$ cat src/rtl/regfile_write_arbiter.sv
// Shares the register file write port between in-order writeback (A) and a queued long-latency stream (B).
// Optional RF_ARB_R0_DROP_EN: writes to register 0 are consumed without reaching the register file.
module regfile_write_arbiter #(
  parameter int DATA_W   = 32,
  parameter int ADDR_W   = 5,
  parameter int DEPTH    = 4,
  parameter int MAX_WAIT = 8
) (
  input  logic                     clk,
  input  logic                     reset,
  input  logic                     a_we,
  input  logic [ADDR_W-1:0]        a_addr,
  input  logic [DATA_W-1:0]        a_data,
  input  logic                     b_valid,
  output logic                     b_ready,
  input  logic [ADDR_W-1:0]        b_addr,
  input  logic [DATA_W-1:0]        b_data,
  output logic                     rf_we,
  output logic [ADDR_W-1:0]        rf_addr,
  output logic [DATA_W-1:0]        rf_data,
  output logic                     stall_req,
  output logic [$clog2(DEPTH):0]   b_count
);
  localparam int PW = $clog2(DEPTH);
  localparam int CW = PW + 1;
  localparam int WW = $clog2(MAX_WAIT + 1);

  typedef enum logic {NORMAL, DRAIN} state_t;
  state_t state, stateNext;

  logic [ADDR_W-1:0] entAddr [DEPTH];
  logic [DATA_W-1:0] entData [DEPTH];
  logic [DEPTH-1:0]  entVld;
  logic [PW-1:0]     headPtr, tailPtr;
  logic [CW-1:0]     count;
  logic [WW-1:0]     waitCnt;

  logic             empty, push, aIssue, headDrop, headDead, pop, bIssue;
  logic [DEPTH-1:0] killMask, popMask, pushMask;

  assign empty     = (count == '0);
  assign b_ready   = (count != CW'(DEPTH));
  assign b_count   = count;
  assign stall_req = (state == DRAIN);
  assign push      = b_valid && b_ready;

`ifdef RF_ARB_R0_DROP_EN
  assign aIssue   = a_we && (a_addr != '0);
  assign headDrop = (entAddr[headPtr] == '0);
`else
  assign aIssue   = a_we;
  assign headDrop = 1'b0;
`endif

  // A is younger in program order, so any queued write to the same register is stale.
  always_comb begin
    killMask = '0;
    for (int i = 0; i < DEPTH; i++)
      killMask[i] = aIssue && entVld[i] && (entAddr[i] == a_addr);
  end

  // A dead head still takes the B slot even while A is issuing.
  assign headDead = !entVld[headPtr] || killMask[headPtr] || headDrop;
  assign pop      = !empty && (headDead || !aIssue);
  assign bIssue   = pop && !headDead;

  always_comb begin
    popMask  = '0;
    pushMask = '0;
    if (pop)  popMask[headPtr]  = 1'b1;
    if (push) pushMask[tailPtr] = 1'b1;
  end

  always_comb begin
    stateNext = state;
    case (state)
      NORMAL: if (waitCnt == WW'(MAX_WAIT)) stateNext = DRAIN;
      DRAIN:  if (empty) stateNext = NORMAL;
      default: stateNext = NORMAL;
    endcase
  end

  always_ff @(posedge clk) begin
    if (push) begin
      entAddr[tailPtr] <= b_addr;
      entData[tailPtr] <= b_data;
    end
  end

  always_ff @(posedge clk or posedge reset) begin
    if (reset) begin
      state   <= NORMAL;
      entVld  <= '0;
      headPtr <= '0;
      tailPtr <= '0;
      count   <= '0;
      waitCnt <= '0;
      rf_we   <= 1'b0;
      rf_addr <= '0;
      rf_data <= '0;
    end else begin
      state   <= stateNext;
      // Same-cycle push lands after the kill so it survives.
      entVld  <= (entVld & ~killMask & ~popMask) | pushMask;
      if (pop)  headPtr <= headPtr + 1'b1;
      if (push) tailPtr <= tailPtr + 1'b1;
      count   <= count + CW'(push) - CW'(pop);
      if (empty || pop)
        waitCnt <= '0;
      else if (waitCnt != WW'(MAX_WAIT))
        waitCnt <= waitCnt + 1'b1;
      if (aIssue) begin
        rf_we   <= 1'b1;
        rf_addr <= a_addr;
        rf_data <= a_data;
      end else if (bIssue) begin
        rf_we   <= 1'b1;
        rf_addr <= entAddr[headPtr];
        rf_data <= entData[headPtr];
      end else begin
        rf_we   <= 1'b0;
      end
    end
  end
endmodule

$ cat config.mk
export PLATFORM = asap7
export DESIGN_NAME = regfile_write_arbiter
export DESIGN_NICKNAME = d
export VERILOG_FILES = /design/src/rtl/regfile_write_arbiter.sv
export SDC_FILE = /design/constraint.sdc
export NUM_CORES = 1
export LEC_CHECK = 0
export ABC_AREA = 1
export BUFFER_PORTS_ARGS = -buffer_cell BUFx4_ASAP7_75t_R
export CORE_ASPECT_RATIO = 0.75
export CORE_MARGIN = 1
export CORE_UTILIZATION = 32
export CORNER = TC
export DETAILED_ROUTE_END_ITERATION = 8
export HOLD_SLACK_MARGIN = 6.0
export PLACE_DENSITY = 0.6
export RECOVER_POWER = 100
export SLEW_MARGIN = 20
export SYNTH_ARGS = -nofsm -noshare
export SYNTH_HDL_FRONTEND = slang
export SYNTH_SLANG_ARGS = --single-unit
export TNS_END_PERCENT = 10
$ cat constraint.sdc
# times in ps, capacitances in fF
create_clock -name clk -period 440 [get_ports clk]
set_input_delay 88 -clock clk [delete_from_list [all_inputs] [get_ports clk]]
set_output_delay 88 -clock clk [all_outputs]
set_load 2 [all_outputs]
==> results of run 1 <==
-- final cells by class --
type | count | area, sq um | share of cell area, %
Clock inverter | 1 | 0.0437 | 0.0271
Tie cell | 54 | 2.36 | 1.47
Inverter | 146 | 6.53 | 4.05
Clock buffer | 20 | 4.51 | 2.79
Sequential cell | 202 | 63.6 | 39.5
Tap cell | 134 | 3.91 | 2.42
Timing Repair Buffer | 134 | 13.7 | 8.48
Multi-Input combinational cell | 657 | 66.6 | 41.3
-- metal layers --
metal  part of all wire [%]  GRT usage [%]
M3                       42           12.2
M7                        0              0
M2                       47           17.0
M5                      3.9           1.50
M6                        0              0
M4                      7.1           1.73
-- where the power goes --
group	internal, uW	switching [uW]	total [uW]
combinational	739	680	1420
sequential	1020	230	1250
clock	209	185	394
total	1970	1100	3060
-- stage by stage --
step                setup WS [ps]  hold slack (ps)
global placement             37.3             68.6
global route                 24.4             36.2
floorplan                    54.2             67.4
finish                       45.3             40.3
detailed placement           37.4             68.4
CTS                          70.5             36.9
-- layout by cell type (no fill, tap or decap), types with 2 or more instances in the layout --
cell / netlist / routed
BUFx3: 11 / 8
XNOR2x2: 20 / 20
BUFx4f: 3 / 3
OAI22x1: 38 / 38
NAND2x2: 3 / 2
BUFx10: 0 / 2
AO21x2: 18 / 18
XOR2x2: 18 / 18
OAI21x1: 6 / 6
BUFx6f: 6 / 2
INVx2: 5 / 3
NOR2x1: 175 / 175
NAND2x1: 61 / 62
BUFx8: 0 / 3
AO21x1: 171 / 171
NOR2x2: 3 / 3
BUFx2: 41 / 6
BUFx16f: 0 / 10
AND2x2: 39 / 39
AND3x1: 10 / 10
INVx1: 140 / 143
DFFASRHQNx1: 54 / 54
TIEHIx1: 1 / 54
OR3x1: 3 / 3
AO221x1: 35 / 35
DFFHQNx1: 148 / 148
BUFx4: 0 / 120
AOI21x1: 9 / 9
OA21x2: 42 / 42
-- final timing paths --
path / start / endpoint / cells after the start
min in group asynchronous: reset / tailPtr[0] / 3
hold / removal: b_data[21] / entData[1][21] / 2
max in group asynchronous: reset / rf_data[13] / 3
setup reg to reg: headPtr[1] / rf_data[19] / 10
setup / recovery: headPtr[1] / rf_data[19] / 10
hold reg to reg: entData[3][10] / entData[3][10] / 2
-- cell families after synthesis --
family                   Yosys count  share of synthesized area, %
XOR/XNOR                          38                          4.27
AND/OR/NAND/NOR                  296                          18.4
buffers and inverters            210                          8.77
other                              1                        0.0306
adder cells (fa/ha/maj)            1                         0.143
flip-flops                       202                          44.6
AO/OA/AOI/OAI                    322                          23.8
-- sequential cells by signal (all words and copies together), names as in the netlist --
name / flops
b_count: 3
entAddr: 20
entData: 128
entVld: 4
headPtr: 2
rf_addr: 5
rf_data: 32
rf_we: 1
stall_req: 1
tailPtr: 2
waitCnt: 4
==> results.json, run 1 <==
{
  "outcome": "finished clean",
  "cp.buffers_inverters": 2,
  "wl_m4_um": 211,
  "slew_violations": 0,
  "critPathTopFamily": "simple AND/OR/NAND/NOR gates",
  "dp_cells": 1327,
  "syn_avg_cell_area_sq_um": 0.133,
  "rsz0062_at_grt": "false",
  "clock-sinks": 202,
  "wl_m2_um": 1400,
  "grt_pass1_wl_um": 4550,
  "dr.pass1.iters": 4,
  "syn_area_sq_um": 143,
  "grt_max_degree": 76,
  "synth_ff_type": "DFFHQNx1",
  "grt_pass1_vias": 8540,
  "postCtsSetupBuffers": 0,
  "cp-end-kind": "register",
  "crit_slowest_cell": "DFFASRHQNx1",
  "drt_iter0_drc": 201,
  "vias": 9219,
  "cts_tree": "done",
  "synth_top_area_share_pct": 30.2,
  "instances_no_fill": 1348,
  "cp.arrival_ps": 453,
  "die-area_sq_um": 536,
  "synth_top_cell_by_area": "DFFHQNx1",
  "fin_skew_ps": 5.99,
  "postLayoutCoreUtil_pct": 36.6,
  "drive_gt1_share_pct": 24.9,
  "leakagePower_uw": 0.120,
  "grtUsageTotal_pct": 6.62,
  "hold_violations": 0,
  "r2r_slack_ps": 45,
  "gp_congestion": 0.523,
  "cp_cell_sequence": "NAND2x1 > NOR2x1 > INVx1 > AND3x1 > AOI21x1 > NAND2x2 > NAND2x2 > BUFx2 > NOR2x1 > AO21x2",
  "drc_errors": 0,
  "yosys-top-cells-count": "175 x NOR2x1, 171 x AO21x1, 148 x DFFHQNx1",
  "critPathMaxStageDelay_ps": 86,
  "synthArstFlopShare_pct": 26.7,
  "rows": 67,
  "fin_crit_sh_pct": 89.7,
  "ir_drop_v": 0.00513,
  "hpwl_um": 1840,
  "power_density_mw_per_mm2": 19000,
  "place_area_sq_um": 157,
  "die_x_um": 26.4,
  "yosysSeqAreaShare_pct": 44.6,
  "ys_seq_elements": 202,
  "synth_cells": 1070,
  "synth_cell_types": 33,
  "clkLatencyLatePin_ps": 78,
  "worst_pin_slew_ps": 286,
  "power_uw": 3060,
  "slew_headroom_pct": 10.5,
  "area_delta_synth_final_pct": 12.9,
  "cp_max_fo": 29,
  "cts_resized": 0,
  "fillers": 2101,
  "wl_um": 2980,
  "die_h_um": 20.3,
  "fin_crit_ps": 395,
  "wl_per_cell_um": 2.21,
  "cts_root_buf": "BUFx8",
  "fin_nets": 1287,
  "ios": 121,
  "core_area_sq_um": 441,
  "cp.required_ps": 498,
  "n_antenna_cell": 0,
  "yosysMostFrequentCell": "NOR2x1",
  "critPathKind": "register to register",
  "min_path_type": "primary input to register",
  "grt-ovfl-total": 0,
  "cap_viol_max_count": 0,
  "cts.clk_slew.worst_paths_ps": 16,
  "final_area_sq_um": 161,
  "setup_violations": 0,
  "fmax_mhz": 2530,
  "io_buffer_count": 120,
  "tns_ps": 0,
  "wl_m3_um": 1250,
  "cts_hold_buf": 0,
  "htreeDepth": 1,
  "yosysWarnings": 1,
  "clock_path_buffers": 3,
  "detail-route-antenna-nets": 0,
  "cts_buffers": 13,
  "synthTopCellsByArea": "DFFHQNx1 30%, DFFASRHQNx1 14%, NOR2x1 11%, AO21x1 10%, INVx1 4.3%",
  "vias_per_cell": 6.84,
  "critPathLaunchType": "register",
  "initial_utilization_pct": 32.4
}
(Power assumes the default switching activity.)
==> run 2: changes to the inputs <==
Settings changed: CORE_UTILIZATION 32 to 59, PLACE_DENSITY 0.6 to 0.91.
==> results.json, run 2 (synthesized netlist as in run 1, its figures left out) <==
{
  "cp.buffers_inverters": 3,
  "cts_hold_buf": 0,
  "cts_resized": 0,
  "cp.required_ps": 520,
  "detail-route-antenna-nets": 0,
  "slew_headroom_pct": 10.4,
  "area_delta_synth_final_pct": 13.9,
  "rsz0062_at_grt": "false",
  "setup_violations": 0,
  "dp_cells": 1297,
  "grt_max_degree": 76,
  "fin_crit_sh_pct": 94.3,
  "power_density_mw_per_mm2": 19300,
  "cap_viol_max_count": 0,
  "die-area_sq_um": 309,
  "drt_iter0_drc": 303,
  "htreeDepth": 1,
  "n_antenna_cell": 0,
  "dr.pass1.iters": 4,
  "crit_slowest_cell": "BUFx3",
  "hold_violations": 0,
  "registers.top_by_ff_count": "entData",
  "drc_errors": 0,
  "cp.arrival_ps": 495,
  "fmax_mhz": 2410,
  "grt_pass1_wl_um": 4390,
  "grt-ovfl-total": 0,
  "cts_buffers": 24,
  "cts_root_buf": "BUFx4",
  "initial_utilization_pct": 60.2,
  "wl_um": 2740,
  "critPathTopFamily": "buffers and inverters",
  "worst_pin_slew_ps": 287,
  "hpwl_um": 1860,
  "tns_ps": 0,
  "final_common_cell": "NOR2x1",
  "fin_skew_ps": 7.58,
  "io_buffer_count": 120,
  "cp_cell_sequence": "INVx1 > OR3x2 > AND2x2 > INVx2 > OR3x1 > BUFx3 > OA21x2",
  "outcome": "finished clean",
  "critPathKind": "register to register",
  "core_area_sq_um": 237,
  "r2r_slack_ps": 25,
  "largest_reg_flops": 128,
  "slew_violations": 0,
  "instances_no_fill": 1343,
  "wl_per_cell_um": 2.04,
  "critPathMaxStageDelay_ps": 86,
  "vias_per_cell": 7.02,
  "postCtsSetupBuffers": 0,
  "critPathLaunchType": "register",
  "grtUsageTotal_pct": 10.7,
  "clkLatencyLatePin_ps": 97,
  "gp_congestion": 0.581,
  "clock-sinks": 202,
  "fin_crit_ps": 415,
  "die_h_um": 15.5,
  "cts.clk_slew.worst_paths_ps": 16,
  "grt_pass1_vias": 8832,
  "layout_common_cells": "175 x NOR2x1, 171 x AO21x1, 148 x DFFHQNx1, 141 x INVx1, 123 x BUFx4",
  "top_regs": "entData x128, rf_data x32, entAddr x20",
  "leakagePower_uw": 0.122,
  "cts_tree": "done",
  "drive_gt1_share_pct": 27.0,
  "rows": 49,
  "cp_max_fo": 75,
  "ios": 121,
  "fin_nets": 1306,
  "ir_drop_v": 0.00479,
  "vias": 9427,
  "clock_path_buffers": 3,
  "min_path_type": "primary input to register",
  "die_x_um": 20.0,
  "cp-end-kind": "register"
}
## run 2: final timing paths
kind | endpoint | cells after the start | start
worst min register to register | entData[3][22] | 2 | entData[3][22]
worst max-delay path | entData[3][22] | 7 | b_count[0]
worst max register to register | entData[3][22] | 7 | b_count[0]
max in group asynchronous | rf_data[24] | 3 | reset
worst min-delay path | entData[1][18] | 2 | b_data[18]
min in group asynchronous | rf_addr[2] | 2 | reset
## run 2: report_power, final
| part | switching, uW | internal [uW] |
|---|---|---|
| combinational | 685 | 746 |
| sequential | 236 | 1020 |
| clock | 191 | 263 |
## run 2: area by class of cell
| class | count | area [sq um] |
|---|---|---|
| Tie cell | 54 | 2.36 |
| Clock buffer | 43 | 6.28 |
| Multi-Input combinational cell | 657 | 66.6 |
| Tap cell | 98 | 2.86 |
| Sequential cell | 202 | 63.6 |
| Clock inverter | 1 | 0.0729 |
| Timing Repair Buffer | 142 | 14.3 |
| Inverter | 146 | 6.55 |
| Fill cell | 1223 | 74.5 |
## run 2: metrics by stage
step           power, uW  area (sq um)  hold WS, ps  utilization, %  setup WS (ps)
4_1_cts             3140           163         19.4            68.7           53.2
3_3_place_gp        2670           157         68.7            66.0           38.4
6_report            3140           163         21.0            68.6           24.9
2_1_floorplan       2470           145         67.4               -           54.2
5_1_grt             3250           163         16.4            68.6           19.9
3_5_place_dp        2700           157         68.7            66.0           30.2
## run 2: worst register-to-register path, stage by stage (launching register included)
cell	delay, ps
DFFASRHQNx1	69
INVx1	27
OR3x2	42
AND2x2	31
INVx2	19
OR3x1	20
BUFx3	86
OA21x2	105
## run 2: routing by layer
metal | vias up | routed length, um | global-route usage [%] | share of wire [%]
M3 | 596 | 1220 | 20.3 | 45
M7 | - | 0 | 0 | 0
M6 | 0 | 0 | 0 | 0
M5 | 0 | 126 | 2.95 | 4.6
M4 | 119 | 354 | 3.17 | 13
M2 | 4991 | 1030 | 26.1 | 38
M1 | 3721 | - | - | -
==> run 3: changes to the inputs <==
Settings changed: ABC_AREA 1 to 0.
==> results.json, run 3 <==
{
  "grt_max_degree": 115,
  "whs_path_depth": 2,
  "cts.clk_slew.worst_paths_ps": 16,
  "fin_nets": 1343,
  "htreeDepth": 1,
  "area_delta_synth_final_pct": 12.8,
  "r2r_cells": 6,
  "cts_resized": 0,
  "path_depth": 6,
  "wl_m4_um": 461,
  "layout_common_cells": "199 x AO21x1, 151 x NOR2x1, 148 x DFFHQNx1, 132 x INVx1, 123 x BUFx4",
  "clock-sinks": 202,
  "ios": 121,
  "gp_congestion": 0.586,
  "syn_avg_cell_area_sq_um": 0.129,
  "top_regs": "entData x128, rf_data x32, entAddr x20",
  "wl_m3_um": 1270,
  "largest_reg_flops": 128,
  "cp.buffers_inverters": 2,
  "place_area_sq_um": 159,
  "slew_violations": 0,
  "vias": 10200,
  "vias_per_cell": 7.38,
  "grt_pass1_vias": 9189,
  "final_area_sq_um": 165,
  "r2r_slack_ps": 13,
  "synth_top_area_share_pct": 29.5,
  "slew_headroom_pct": 3.80,
  "critPathMaxStageDelay_ps": 73,
  "n_antenna_cell": 0,
  "critPathTopFamily": "compound AO/OA/AOI/OAI gates",
  "core_area_sq_um": 245,
  "cp.required_ps": 530,
  "cp.arrival_ps": 517,
  "wl_um": 2900,
  "min_path_type": "primary input to register",
  "detail-route-antenna-nets": 0,
  "cp-end-kind": "register",
  "postLayoutCoreUtil_pct": 67.4,
  "fin_crit_sh_pct": 97.0,
  "setup_violations": 0,
  "grt-ovfl-total": 0,
  "synth_ff_type": "DFFHQNx1",
  "cts_root_buf": "BUFx4",
  "die_h_um": 15.6,
  "rsz0062_at_grt": "false",
  "die-area_sq_um": 316,
  "cp_max_fo": 114,
  "dr.pass1.iters": 4,
  "clkLatencyLatePin_ps": 98,
  "hold_violations": 0,
  "wl_m2_um": 1070,
  "leakagePower_uw": 0.123,
  "worst_pin_slew_ps": 308,
  "crit_slowest_cell": "OA211x2",
  "yosys-top-cells-count": "199 x AO21x1, 151 x NOR2x1, 148 x DFFHQNx1",
  "final_common_cell": "AO21x1",
  "yosysMostFrequentCell": "AO21x1",
  "critPathKind": "register to register",
  "power_density_mw_per_mm2": 20800,
  "io_buffer_count": 120,
  "initial_utilization_pct": 59.7,
  "grt_pass1_wl_um": 4600,
  "fin_skew_ps": 8.02,
  "synthArstFlopShare_pct": 26.7,
  "cp_cell_sequence": "BUFx2 > BUFx6f > OA211x2 > OR4x1 > OA21x2 > AO22x2",
  "synthTopCellsByArea": "DFFHQNx1 29%, DFFASRHQNx1 14%, AO21x1 12%, NOR2x1 9.0%, OA211x2 6.1%",
  "synth_top_cell_by_area": "DFFHQNx1",
  "clock_path_buffers": 3,
  "yosysSeqAreaShare_pct": 43.5,
  "syn_area_sq_um": 146,
  "ys_seq_elements": 202,
  "grtUsageTotal_pct": 11.0,
  "drive_gt1_share_pct": 27.9,
  "setup_ws_ps": 13.1,
  "hpwl_um": 1960,
  "die_x_um": 20.2,
  "place_ws_ps": 11.5,
  "critPathLaunchType": "register",
  "registers.top_by_ff_count": "entData",
  "synth_cells": 1131,
  "cts_tree": "done",
  "fin_crit_ps": 427,
  "rows": 50,
  "yosysWarnings": 1,
  "cts_buffers": 24,
  "outcome": "finished clean",
  "drt_iter0_drc": 227,
  "ir_drop_v": 0.00896,
  "fmax_mhz": 2340,
  "cap_viol_max_count": 0,
  "synth_cell_types": 31,
  "tns_ps": 0,
  "wl_per_cell_um": 2.10,
  "drc_errors": 0
}
-- run 3: cells by family (layout without fill, tap and decap cells) --
group,after synthesis,after routing,share of synthesized area (%)
AOI/OAI and AO/OA,363,363,25.2
xor gates and xnor gates,27,27,2.96
adders and majority gates,1,1,0.139
buffers and inverters,223,320,8.79
DFF,202,202,43.5
other,1,54,0.0299
and+or+nand+nor,314,314,19.4
-- run 3: final cells by class --
class / count / area [sq um]
clock buffers: 40 / 5.95
flip-flops and latches: 202 / 63.6
fillers: 1162 / 79.9
multi-input cells: 705 / 69.8
repair buffers: 146 / 14.6
clock inverters: 3 / 0.190
inverters: 131 / 5.73
tie cells: 54 / 2.36
well taps: 100 / 2.92
-- run 3: power by group --
part | total [uW] | internal (uW) | switching, uW
sequential | 1240 | 1030 | 209
clock | 440 | 251 | 189
combinational | 1760 | 913 | 847
-- run 3: worst paths after layout --
| check | end | startpoint |
|---|---|---|
| max | rf_data[23] | headPtr[0] |
| min in group asynchronous | rf_data[23] | reset |
| min | rf_data[24] | a_data[24] |
| max reg2reg | rf_data[23] | headPtr[0] |
| min reg2reg | stall_req | stall_req |
| max in group asynchronous | rf_data[5] | reset |
-- run 3: stage by stage --
step	instances	power, uW	hold WS, ps
after floorplan	1184	2740	60.9
after global placement	1335	2960	66.6
after detailed placement	1335	2990	67.1
after CTS	1378	3430	17.4
after global routing	1381	3550	14.0
final	1381	3440	19.1
-- run 3: routing by layer --
metal  GRT usage (%)  part of all wire, %
M2              27.6                   37
M6                 0                    0
M4              4.18                   16
M5              2.37                  3.1
M7            0.0903                0.069
M3              19.9                   44
-- run 3: repair_timing --
action                                 4_1_cts  5_1_grt
endpoints found under the hold margin        0       10
hold buffers                                 0        1
setup buffers                                0        0
